**src/rtl/div_frec_pkg.sv**
```systemverilog
// Shared state encoding and default sizing for the
// programmable frequency divider controller.
package div_frec_pkg;

    localparam int DIV_WIDTH   = 9;
    localparam int DIV_DEFAULT = 499;

    typedef enum logic [1:0] {
        IDLE = 2'd0,
        RUN  = 2'd1,
        PEND = 2'd2
    } state_e;

endpackage

```
**src/rtl/div_frec_if.sv**
```systemverilog
// Divisor configuration handshake: valid/ready transfer
// plus a one-cycle error strobe for rejected values.
interface div_frec_if #(
    parameter int WIDTH = div_frec_pkg::DIV_WIDTH
);

    logic             Cfg_Valid;
    logic [WIDTH-1:0] Cfg_Div;
    logic             Cfg_Ready;
    logic             Cfg_Err;

    modport master (
        output Cfg_Valid,
        output Cfg_Div,
        input  Cfg_Ready,
        input  Cfg_Err
    );

    modport slave (
        input  Cfg_Valid,
        input  Cfg_Div,
        output Cfg_Ready,
        output Cfg_Err
    );

endinterface

```
**src/rtl/div_frec_core.sv**
```systemverilog
// Divide counter: counts 0..div, toggles divclk and
// strobes tick at each terminal count.
module div_frec_core
    import div_frec_pkg::*;
#(
    parameter int WIDTH = DIV_WIDTH
) (
    input  logic             clk,
    input  logic             rst_n,
    input  logic             en,
    input  logic             clr,
    input  logic [WIDTH-1:0] div,
    output logic             term,
    output logic             divclk,
    output logic             tick
);

    logic [WIDTH-1:0] q_q, q_d;
    logic             divclk_q, divclk_d;
    logic             tick_q, tick_d;

    assign term   = en && (q_q == div);
    assign divclk = divclk_q;
    assign tick   = tick_q;

    always_comb begin
        q_d      = q_q;
        divclk_d = divclk_q;
        tick_d   = 1'b0;
        // clear beats terminal count so a stop never ticks
        if (clr) begin
            q_d      = '0;
            divclk_d = 1'b0;
        end else if (term) begin
            q_d      = '0;
            divclk_d = ~divclk_q;
            tick_d   = 1'b1;
        end else if (en) begin
            q_d = q_q + 1'b1;
        end
    end

    always_ff @(posedge clk or negedge rst_n) begin
        if (!rst_n) begin
            q_q      <= '0;
            divclk_q <= 1'b0;
            tick_q   <= 1'b0;
        end else begin
            q_q      <= q_d;
            divclk_q <= divclk_d;
            tick_q   <= tick_d;
        end
    end

endmodule

```
**src/rtl/div_frec_ctrl.sv**
```systemverilog
// Run/stop FSM and divisor front-end; divisor changes made
// while running wait for the next terminal count.
module div_frec_ctrl
    import div_frec_pkg::*;
#(
    parameter int WIDTH       = DIV_WIDTH,
    parameter int DEFAULT_DIV = DIV_DEFAULT
) (
    input  logic       CLK,
    input  logic       Reset,
    input  logic       Start,
    input  logic       Stop,
    div_frec_if.slave  cfg,
    output logic       DivCLK,
    output logic       Tick,
    output logic       Busy
);

    state_e           state_q, state_d;
    logic [WIDTH-1:0] div_q, div_d;
    logic [WIDTH-1:0] pend_q, pend_d;
    logic             ready_q, ready_d;
    logic             err_q, err_d;
    logic             busy_q, busy_d;
    logic             xfer, ok, clr, term;

    assign xfer = cfg.Cfg_Valid && ready_q;
    assign ok   = xfer && (cfg.Cfg_Div != '0);
    assign clr  = Stop && busy_q;

    assign cfg.Cfg_Ready = ready_q;
    assign cfg.Cfg_Err   = err_q;
    assign Busy          = busy_q;

    always_comb begin
        state_d = state_q;
        div_d   = div_q;
        pend_d  = pend_q;
        ready_d = ready_q;
        err_d   = xfer && (cfg.Cfg_Div == '0);
        case (state_q)
            IDLE: begin
                if (ok) div_d = cfg.Cfg_Div;
                if (Start && !Stop) state_d = RUN;
            end
            RUN: begin
                if (Stop) begin
                    state_d = IDLE;
                    if (ok) div_d = cfg.Cfg_Div;
                end else if (ok) begin
                    pend_d  = cfg.Cfg_Div;
                    ready_d = 1'b0;
                    state_d = PEND;
                end
            end
            PEND: begin
                if (Stop || term) begin
                    div_d   = pend_q;
                    ready_d = 1'b1;
                    state_d = Stop ? IDLE : RUN;
                end
            end
            default: begin
                state_d = IDLE;
                ready_d = 1'b1;
            end
        endcase
        busy_d = (state_d != IDLE);
    end

    always_ff @(posedge CLK or negedge Reset) begin
        if (!Reset) begin
            state_q <= IDLE;
            div_q   <= WIDTH'(DEFAULT_DIV);
            pend_q  <= '0;
            ready_q <= 1'b1;
            err_q   <= 1'b0;
            busy_q  <= 1'b0;
        end else begin
            state_q <= state_d;
            div_q   <= div_d;
            pend_q  <= pend_d;
            ready_q <= ready_d;
            err_q   <= err_d;
            busy_q  <= busy_d;
        end
    end

    div_frec_core #(
        .WIDTH (WIDTH)
    ) u_core (
        .clk    (CLK),
        .rst_n  (Reset),
        .en     (busy_q),
        .clr    (clr),
        .div    (div_q),
        .term   (term),
        .divclk (DivCLK),
        .tick   (Tick)
    );

endmodule

```
**src/flat_wrapper.sv**
```systemverilog
// flat-port wrapper written by rule: the top's interface ports become plain ports
module div_frec_ctrl_flat import div_frec_pkg::*;
#(
    parameter int WIDTH       = DIV_WIDTH,
    parameter int DEFAULT_DIV = DIV_DEFAULT
)
  (CLK, Reset, Start, Stop, DivCLK, Tick, Busy, cfg_Cfg_Valid, cfg_Cfg_Div, cfg_Cfg_Ready, cfg_Cfg_Err);
  div_frec_if #(.WIDTH(WIDTH)) cfg_i ();
  input  logic CLK;
  input  logic Reset;
  input  logic Start;
  input  logic Stop;
  output logic DivCLK;
  output logic Tick;
  output logic Busy;
  input wire logic [$bits(cfg_i.Cfg_Valid)-1:0] cfg_Cfg_Valid;
  input wire logic [$bits(cfg_i.Cfg_Div)-1:0] cfg_Cfg_Div;
  output wire logic [$bits(cfg_i.Cfg_Ready)-1:0] cfg_Cfg_Ready;
  output wire logic [$bits(cfg_i.Cfg_Err)-1:0] cfg_Cfg_Err;
  assign cfg_i.Cfg_Valid = cfg_Cfg_Valid;
  assign cfg_i.Cfg_Div = cfg_Cfg_Div;
  assign cfg_Cfg_Ready = cfg_i.Cfg_Ready;
  assign cfg_Cfg_Err = cfg_i.Cfg_Err;
  div_frec_ctrl #(.WIDTH(WIDTH), .DEFAULT_DIV(DEFAULT_DIV)) u_core (.CLK(CLK), .Reset(Reset), .Start(Start), .Stop(Stop), .cfg(cfg_i), .DivCLK(DivCLK), .Tick(Tick), .Busy(Busy));
endmodule
```
**config.mk**
```make
export PLATFORM = ihp-sg13g2
export DESIGN_NAME = div_frec_ctrl_flat
export DESIGN_NICKNAME = d
export VERILOG_FILES = /design/src/rtl/div_frec_pkg.sv /design/src/rtl/div_frec_if.sv /design/src/rtl/div_frec_core.sv /design/src/rtl/div_frec_ctrl.sv /design/src/flat_wrapper.sv
export SDC_FILE = /design/constraint.sdc
export NUM_CORES = 1
export LEC_CHECK = 0
export ABC_AREA = 0
export BUFFER_PORTS_ARGS = -buffer_cell sg13g2_buf_2
export CAP_MARGIN = 0
export CORE_MARGIN = 20
export CORE_UTILIZATION = 30
export CTS_CLUSTER_DIAMETER = 150
export DETAILED_ROUTE_END_ITERATION = 10
export GPL_ROUTABILITY_DRIVEN = 0
export GPL_TIMING_DRIVEN = 0
export SLEW_MARGIN = 15
export SYNTH_ARGS = -nofsm -noshare
export SYNTH_HDL_FRONTEND = slang
export SYNTH_HIERARCHICAL = 1
export SYNTH_SLANG_ARGS = --single-unit
```
**constraint.sdc**
```tcl
create_clock -name CLK -period 1.9 [get_ports CLK]
set_input_delay 0.285 -clock CLK [delete_from_list [all_inputs] [get_ports CLK]]
set_output_delay 0.285 -clock CLK [all_outputs]
set_load 0.01 [all_outputs]
```
==> results of run 1 <==
-- metal layers --
| metal | GRT usage, % | routed length (µm) |
|---|---|---|
| Metal3 | 5.96 | 2200 |
| Metal4 | 0 | 91 |
| Metal5 | 0 | 0 |
| Metal2 | 9.31 | 3110 |
-- through the flow --
step	area [µm²]	setup TNS [ns]	utilization [%]
2_1_floorplan	3320	0	-
3_3_place_gp	3480	0	32.6
3_5_place_dp	3600	-1.51	33.7
4_1_cts	3780	0	35.4
5_1_grt	3780	0	35.4
6_report	3780	0	35.4
-- worst min-delay path: cells and delay by family --
family	cells	cell delay, ns
simple gates	2	0.10
buf+inv	1	0.06
-- logic make-up (layout without fill, tap and decap cells) --
group | Yosys count | after routing | share of synthesized area [%]
multiplexers | 20 | 20 | 11.1
AND/OR/NAND/NOR | 63 | 63 | 19.4
buffers and inverters | 22 | 72 | 6.95
AO/OA/AOI/OAI | 29 | 29 | 8.42
XOR/XNOR | 9 | 9 | 3.94
flip-flops | 34 | 34 | 50.2
-- final timing paths --
check,endpoint,slack [ns],cells past startpoint
worst min register to register,u_core/pend_q[4],0.31,1
worst max-delay path,u_core/div_q[2],0.14,12
max in group asynchronous,u_core/div_q[0],0.99,4
min in group asynchronous,u_core/state_q[1],0.36,2
worst max register to register,u_core/div_q[2],0.14,12
worst min-delay path,u_core/cfg.Cfg_Err,0.25,3
-- what timing repair did --
item / in CTS / in global routing
resized for setup: 3 / 0
endpoints found under the setup margin: 8 / 0
setup buffers: 2 / 0
hold buffers: 0 / 0
-- area by class of cell --
type	instances	area (µm²)	share of cell area [%]
inverter	12	65.3	1.73
multi-input combinational	121	1420	37.6
timing repair buffer	35	296	7.83
clock buffer	9	131	3.46
sequential	34	1670	44.1
buffer	10	165	4.37
clock inverter	6	32.7	0.865
-- layout by cell type (no fill, tap or decap), types with 2 or more instances in the layout --
cell / synthesis / routed
a21o_1: 3 / 3
nand2b_1: 12 / 12
mux2_2: 2 / 2
nand2_1: 2 / 2
mux2_1: 18 / 18
nor4_1: 5 / 5
buf_1: 2 / 17
nor3_2: 2 / 2
nor2b_1: 5 / 5
o21ai_1: 20 / 20
nor2_1: 3 / 3
buf_8: 5 / 5
and2_1: 10 / 10
buf_4: 1 / 11
nand4_1: 2 / 2
xor2_1: 8 / 8
nand3_1: 5 / 5
nor3_1: 6 / 6
and4_1: 4 / 4
buf_2: 2 / 21
inv_1: 12 / 18
nand3b_1: 2 / 2
dfrbpq_1: 34 / 34
a21oi_1: 5 / 5
-- flip-flops by register name, indices dropped and copies added (netlist names) --
signal / flops
u_core/div_q: 9
u_core/pend_q: 9
u_core/u_core/q_q: 9
u_core/state_q: 2
u_core/Busy: 1
u_core/cfg.Cfg_Err: 1
u_core/cfg.Cfg_Ready: 1
u_core/u_core/divclk: 1
u_core/u_core/tick: 1
-- power groups by stage --
stage	clock, mW	combinational, mW	sequential (mW)
2_1_floorplan	0	0.342	1.35
3_3_place_gp	0	0.405	1.38
5_1_grt	0.391	0.475	1.39
6_report	0.353	0.434	1.37
3_5_place_dp	0	0.428	1.38
4_1_cts	0.364	0.437	1.37
==> results.sh, run 1 <==
export IMPL_status="completed"
export IMPL_fin_total_pwr_mw=2.15
export IMPL_rsz0062_at_grt="false"
export IMPL_cts_inserted_buffers=9
export IMPL_p_sw_share_pct=19.6
export IMPL_setup_viol=0
export IMPL_first_iter_violations=42
export IMPL_crit_start="u_core/u_core/q_q[4]"
export IMPL_holdWs_ns=0.252
export IMPL_p_int_mw=1.73
export IMPL_insertedDiodeCount=0
export IMPL_path_cells="buf_8 -> buf_2 -> xor2_1 -> nor4_1 -> and4_2 -> buf_8 -> or2_1 -> nand2b_1 -> a221oi_1 -> buf_4 -> buf_4 -> mux2_1"
export IMPL_yosysSeqAreaShare_pct=50.2
export IMPL_stdcell_count=227
export IMPL_wl_per_cell_um=23.8
export IMPL_yosysTopAreaCellShare_pct=50.2
export IMPL_skew_ns=0.00511
export IMPL_final_antenna_net_count=0
export IMPL_cp_num_buf_inv=5
export IMPL_ios=19
export IMPL_drive_gt1_share_pct=19.4
export IMPL_min_from="cfg_Cfg_Valid"
export IMPL_leakage_nw=450
export IMPL_start_kind="flip-flop"
export IMPL_globalRouteOverflowTotal=0
export IMPL_grt_max_degree=9
export IMPL_synthToLayoutAreaGrowth_pct=13.8
export IMPL_critPathTopFamily="buffers and inverters"
export IMPL_cts_tree="built"
export IMPL_worstReg2RegStart="u_core/u_core/q_q[4]"
export IMPL_dp_slack_ns=-0.193
export IMPL_clock_latency_ns=0.22
export IMPL_drc=0
export IMPL_chipWidth_um=145
export IMPL_syn_cell_area_um2=3320
export IMPL_grt_util_all_layers_pct=3.72
export IMPL_chipHeight_um=145
export IMPL_period_share_pct=92.7
export IMPL_first_global_vias=1415
export IMPL_worst_setup_path_type="reg2reg"
export IMPL_yosysMostFrequentCell="dfrbpq_1"
export IMPL_fmax_mhz=568
export IMPL_fanout_violations=0
export IMPL_synth_distinct_cells=31
export IMPL_vdd_ir_drop_max_mv=2.37
export IMPL_start_util_pct=31.1
export IMPL_dp_cells=211
export IMPL_firstDrtPassIters=4
export IMPL_nWellTaps=0
export IMPL_grt_pass1_wl_mm=8.70
export IMPL_fin_ws_ns=0.139
export IMPL_htreeDepth=3
export IMPL_clk_pin_slew_worst_paths_ns=0.04
export IMPL_fillers=690
export IMPL_maxSlewViolCount=0
export IMPL_clock_sinks=34
export IMPL_ys_warn_count=5
export IMPL_netSwitchingPower_mw=0.422
export IMPL_dieArea_um2=21100
export IMPL_layout_nets=237
export IMPL_tightest_slew_ns=0.248
export IMPL_ys_ff_latch=34
export IMPL_num_vias=1323
export IMPL_syn_area_per_cell_um2=18.7
export IMPL_antenna_found_initial=0
export IMPL_synth_top_cell_by_area="dfrbpq_1"
export IMPL_hp_class="in2reg"
export IMPL_vias_per_cell=5.83
export IMPL_combPwrFrac_pct=20.2
export IMPL_crit_slowest_cell="and4_2"
export IMPL_drt_total_wl_mm=5.40
export IMPL_core_um2=10700
export IMPL_slew_headroom_pct=90.1
export IMPL_clk_path_buf_depth=2
export IMPL_pwr_share_seq_pct=63.5
export IMPL_netlist_instances=177
export IMPL_syn_nets=191
export IMPL_finalCriticalPeriod_ns=1.76
export IMPL_critPathRequiredTime_ns=2.01
export IMPL_synthFlopType="dfrbpq_1"
export IMPL_ys_top_cells_by_area="dfrbpq_1, mux2_1, o21ai_1"
export IMPL_finalHoldViolations=0
export IMPL_cts_root_buf="buf_4"
export IMPL_p_per_area_nw_per_um2=571
export IMPL_std_cell_rows=27
export IMPL_cp_max_fo=8
export IMPL_io_buffers=18
export IMPL_crit_path_end_kind="flip-flop"
export IMPL_synthTopCellsByCount="dfrbpq_1, o21ai_1, mux2_1"
export IMPL_power_frac_clock_pct=16.4
export IMPL_crit_arrival_ns=1.87
export IMPL_max_stage_delay_ns=0.23
export IMPL_max_cap_violations=0
export IMPL_place_hpwl_mm=4.07
(Power assumes the default switching activity.)
==> inputs of run 2 (changes only) <==
CTS_BUF_LIST = sg13g2_buf_16   (was not set)
==> results.sh, run 2 (synthesis gave the netlist of run 1 again) <==
export IMPL_netSwitchingPower_mw=0.505
export IMPL_p_per_area_nw_per_um2=679
export IMPL_cp_max_fo=8
export IMPL_grt_pass1_wl_mm=8.67
export IMPL_setup_viol=0
export IMPL_pwr_share_seq_pct=49.8
export IMPL_tns_ns=0
export IMPL_cts_hold_buf=0
export IMPL_top_regs="u_core/div_q x9, u_core/pend_q x9, u_core/u_core/q_q x9"
export IMPL_finalCriticalPeriod_ns=1.75
export IMPL_drc=0
export IMPL_drive_gt1_share_pct=19.8
export IMPL_fin_total_pwr_mw=2.76
export IMPL_start_util_pct=31.1
export IMPL_dp_slack_ns=-0.193
export IMPL_p_int_mw=2.25
export IMPL_worst_setup_path_type="reg2reg"
export IMPL_chipHeight_um=145
export IMPL_first_iter_violations=46
export IMPL_skew_ns=0.00292
export IMPL_fin_ws_ns=0.154
export IMPL_clock_sinks=34
export IMPL_synthToLayoutAreaGrowth_pct=22.5
export IMPL_std_cell_rows=27
export IMPL_final_common_cell="dfrbpq_1"
export IMPL_grt_util_all_layers_pct=3.76
export IMPL_slew_headroom_pct=90.1
export IMPL_layout_nets=237
export IMPL_finalHoldViolations=0
export IMPL_p_sw_share_pct=18.3
export IMPL_fin_area_um2=4060
export IMPL_crit_arrival_ns=1.79
export IMPL_dieArea_um2=21100
export IMPL_ios=19
export IMPL_insertedDiodeCount=0
export IMPL_clk_path_buf_depth=2
export IMPL_core_um2=10700
export IMPL_power_frac_clock_pct=34.3
export IMPL_drt_total_wl_mm=5.40
export IMPL_tightest_slew_ns=0.249
export IMPL_cts_tree="built"
export IMPL_rsz0062_at_grt="false"
export IMPL_max_cap_violations=0
export IMPL_min_path_cells=1
export IMPL_holdWs_ns=0.306
export IMPL_wl_per_cell_um=23.8
export IMPL_clk_pin_slew_worst_paths_ns=0.02
export IMPL_vdd_ir_drop_max_mv=4.29
export IMPL_period_share_pct=91.9
export IMPL_status="completed"
export IMPL_reg2reg_depth=12
export IMPL_cts_inserted_buffers=9
export IMPL_num_vias=1334
export IMPL_clock_latency_ns=0.16
export IMPL_place_hpwl_mm=4.07
export IMPL_io_buffers=18
export IMPL_antenna_found_initial=0
export IMPL_vias_per_cell=5.88
export IMPL_firstDrtPassIters=4
export IMPL_cts_root_buf="buf_16"
export IMPL_nWellTaps=0
export IMPL_layout_common_cells="dfrbpq_1, buf_2, o21ai_1"
export IMPL_combPwrFrac_pct=16.0
export IMPL_start_kind="flip-flop"
export IMPL_critPathRequiredTime_ns=1.94
export IMPL_globalRouteOverflowTotal=0
export IMPL_grt_max_degree=9
export IMPL_final_antenna_net_count=0
export IMPL_crit_path_end_kind="flip-flop"
export IMPL_leakage_nw=443
export IMPL_first_global_vias=1417
export IMPL_hp_class="reg2reg"
export IMPL_fanout_violations=0
export IMPL_placed_area_um2=3600
export IMPL_chipWidth_um=145
export IMPL_htreeDepth=3
export IMPL_maxSlewViolCount=0
export IMPL_fmax_mhz=573
[run 2: cell types whose count changed in the layout (fill, tap and decap cells not counted)]
cell    change
nor4_1      -1
buf_4       -9
nor4_2      +1
buf_16      +9
[run 2: routing by layer]
layer | vias to the layer above | wire length (µm) | track usage [%] | share of wire, %
Metal1 | 742 | - | - | -
Metal5 | - | 0 | 0 | 0
Metal3 | 14 | 2230 | 5.97 | 41
Metal4 | 0 | 64 | 0 | 1.2
Metal2 | 578 | 3110 | 9.47 | 58
[run 2: stage by stage]
step | std cells | util [%]
floorplan | 177 | -
detailed placement | 211 | 33.7
global placement | 195 | 32.6
CTS | 228 | 38.0
finish | 227 | 38.1
global route | 227 | 38.1
[run 2: power by group through the flow]
| stage | combinational [mW] | clock (mW) | sequential [mW] |
|---|---|---|---|
| 2_1_floorplan | 0.342 | 0 | 1.35 |
| 6_report | 0.440 | 0.946 | 1.37 |
| 3_3_place_gp | 0.405 | 0 | 1.38 |
| 5_1_grt | 0.483 | 0.986 | 1.40 |
| 4_1_cts | 0.437 | 0.964 | 1.38 |
| 3_5_place_dp | 0.428 | 0 | 1.38 |
[run 2: area by class of cell]
type	instances	area (µm²)
Buffer	10	165
Clock buffer	9	408
Clock inverter	6	32.7
Fill cell	659	6620
Inverter	12	65.3
Multi-Input combinational cell	121	1430
Sequential cell	34	1670
Timing Repair Buffer	35	296
[run 2: worst paths after layout]
kind,endpoint,start,slack (ns)
worst max register to register,u_core/div_q[2],u_core/u_core/q_q[4],0.15
worst min-delay path,u_core/pend_q[4],u_core/pend_q[4],0.31
min in group asynchronous,u_core/state_q[1],Reset,0.43
worst min register to register,u_core/pend_q[4],u_core/pend_q[4],0.31
max in group asynchronous,u_core/pend_q[2],Reset,0.92
worst max-delay path,u_core/div_q[2],u_core/u_core/q_q[4],0.15
[run 2: worst max-delay path, stage by stage, from the launching register on]
cell and delay [ns]:
dfrbpq_1 0.18, buf_8 0.07, buf_2 0.11, xor2_1 0.12, nor4_2 0.14, and4_2 0.23
buf_8 0.09, or2_1 0.08, nand2b_1 0.06, a221oi_1 0.14, buf_4 0.14, buf_4 0.12
mux2_1 0.17
[run 2: repair_timing]
action | 4_1_cts | 5_1_grt
pin swaps | 2 | 1
resized for setup | 3 | 1
setup endpoints to repair | 8 | 9
setup buffers | 2 | 0
==> inputs of run 3 (changes only) <==
CORE_UTILIZATION = 58   (was 30)
PLACE_DENSITY = 0.81   (was not set)
==> results.sh, run 3 (synthesis gave the netlist of run 1 again) <==
export IMPL_clk_path_buf_depth=2
export IMPL_fin_area_um2=4090
export IMPL_grt_util_all_layers_pct=6.41
export IMPL_htreeDepth=3
export IMPL_placed_area_um2=3590
export IMPL_num_vias=1474
export IMPL_wl_per_cell_um=25.8
export IMPL_antenna_found_initial=0
export IMPL_clock_latency_ns=0.16
export IMPL_nWellTaps=0
export IMPL_vdd_ir_drop_max_mv=15.8
export IMPL_clk_pin_slew_worst_paths_ns=0.02
export IMPL_fin_ws_ns=0.131
export IMPL_cts_inserted_buffers=9
export IMPL_combPwrFrac_pct=17.0
export IMPL_fanout_violations=0
export IMPL_hp_class="reg2reg"
export IMPL_critPathRequiredTime_ns=1.94
export IMPL_crit_slowest_cell="and4_2"
export IMPL_crit_path_end="u_core/div_q[6]"
export IMPL_cts_root_buf="buf_16"
export IMPL_clock_sinks=34
export IMPL_chipWidth_um=116
export IMPL_dp_slack_ns=-0.353
export IMPL_final_antenna_net_count=0
export IMPL_setup_viol=0
export IMPL_drive_gt1_share_pct=19.7
export IMPL_p_per_area_nw_per_um2=683
export IMPL_start_kind="flip-flop"
export IMPL_cp_common_cell="buf_8"
export IMPL_ios=19
export IMPL_max_stage_delay_ns=0.26
export IMPL_max_cap_violations=0
export IMPL_path_cells="buf_8 -> buf_4 -> xor2_1 -> nor4_2 -> and4_2 -> buf_8 -> or2_1 -> nand2b_1 -> a221oi_1 -> buf_4 -> buf_8 -> mux2_1"
export IMPL_maxSlewViolCount=0
export IMPL_chipHeight_um=116
export IMPL_crit_arrival_ns=1.81
export IMPL_vias_per_cell=6.44
export IMPL_core_um2=5410
export IMPL_final_common_cell="dfrbpq_1"
export IMPL_leakage_nw=123
export IMPL_slew_headroom_pct=91.0
export IMPL_p_sw_share_pct=19.1
export IMPL_grt_pass1_wl_mm=9.52
export IMPL_top_regs="u_core/div_q x9, u_core/pend_q x9, u_core/u_core/q_q x9"
export IMPL_layout_common_cells="dfrbpq_1, buf_2, o21ai_1"
export IMPL_std_cell_rows=19
export IMPL_synthToLayoutAreaGrowth_pct=23.4
export IMPL_worst_setup_path_type="reg2reg"
export IMPL_rsz0062_at_grt="false"
export IMPL_globalRouteOverflowTotal=0
export IMPL_drt_total_wl_mm=5.92
export IMPL_r2r_slack_ns=0.13
export IMPL_reg2reg_depth=12
export IMPL_fillers=198
export IMPL_cp_max_fo=8
export IMPL_finalHoldViolations=0
export IMPL_r2r_end="u_core/div_q[6]"
export IMPL_firstDrtPassIters=4
export IMPL_p_int_mw=2.26
export IMPL_period_share_pct=93.1
export IMPL_first_global_vias=1489
export IMPL_fmax_mhz=565
export IMPL_power_frac_clock_pct=33.8
export IMPL_cts_hold_buf=0
export IMPL_first_iter_violations=116
export IMPL_worstReg2RegStart="u_core/u_core/q_q[4]"
export IMPL_skew_ns=0.00120
export IMPL_io_buffers=18
export IMPL_crit_path_end_kind="flip-flop"
export IMPL_dieArea_um2=13400
export IMPL_cts_tree="built"
export IMPL_grt_max_degree=9
export IMPL_drc=0
export IMPL_crit_start="u_core/u_core/q_q[4]"
export IMPL_pwr_share_seq_pct=49.3
export IMPL_place_hpwl_mm=4.31
export IMPL_insertedDiodeCount=0
export IMPL_layout_nets=239
export IMPL_finalCriticalPeriod_ns=1.77
export IMPL_tightest_slew_ns=0.226
export IMPL_netSwitchingPower_mw=0.535
export IMPL_status="completed"
export IMPL_start_util_pct=61.3
==> run 3: worst min-delay path by stage <==
stage                          from                   end  cells past startpoint
2_1_floorplan  u_core/cfg.Cfg_Ready  u_core/cfg.Cfg_Ready                      2
3_5_place_dp       u_core/pend_q[4]      u_core/pend_q[4]                      1
4_1_cts            u_core/pend_q[4]      u_core/pend_q[4]                      1
5_1_grt            u_core/pend_q[5]      u_core/pend_q[5]                      1
3_3_place_gp       u_core/pend_q[6]      u_core/pend_q[6]                      1
6_report           u_core/pend_q[4]      u_core/pend_q[4]                      1
==> run 3: critical path: cells and delay by family, from the launching register on <==
kind,cells,cell delay (ns)
muxes,1,0.16
and+or+nand+nor,4,0.56
DFF,1,0.18
xor gates and xnor gates,1,0.11
AOI/OAI and AO/OA,1,0.16
buffers and inverters,5,0.49
==> run 3: layout make-up <==
| class | count | area [µm²] | share of cell area (%) |
|---|---|---|---|
| buffer | 9 | 142 | 3.46 |
| clock inverter | 6 | 32.7 | 0.798 |
| inverter | 12 | 65.3 | 1.60 |
| sequential | 34 | 1670 | 40.7 |
| multi-input combinational | 121 | 1430 | 35.0 |
| clock buffer | 9 | 408 | 9.97 |
| timing repair buffer | 38 | 348 | 8.51 |
==> run 3: power groups by stage <==
stage	Sequential, mW	Combinational (mW)	Clock, mW
floorplan	1.35	0.342	0
global placement	1.37	0.402	0
detailed placement	1.38	0.433	0
CTS	1.38	0.464	0.957
global route	1.39	0.517	0.990
finish	1.38	0.474	0.944
==> run 3: metrics by stage <==
step           power, mW  TNS, ns  util, %  std cells  hold WS, ns
2_1_floorplan       1.70        0        -        177        0.284
6_report            2.80        0     75.6        229        0.307
3_3_place_gp        1.78        0     64.3        195        0.296
5_1_grt             2.90        0     75.6        229        0.315
3_5_place_dp        1.82    -2.88     66.3        210        0.302
4_1_cts             2.80        0     75.3        228        0.308
==> run 3: layer usage <==
| layer | vias to the layer above | wire length (µm) | track usage [%] |
|---|---|---|---|
| Metal3 | 85 | 2200 | 8.24 |
| Metal4 | 0 | 494 | 0.845 |
| Metal1 | 743 | - | - |
| Metal5 | - | 0 | 0 |
| Metal2 | 646 | 3220 | 18.0 |
==> run 3: what timing repair did <==
action | CTS | global route
setup buffers | 3 | 2
pin swaps | 3 | 4
resized for setup | 5 | 4
endpoints found under the setup margin | 9 | 9
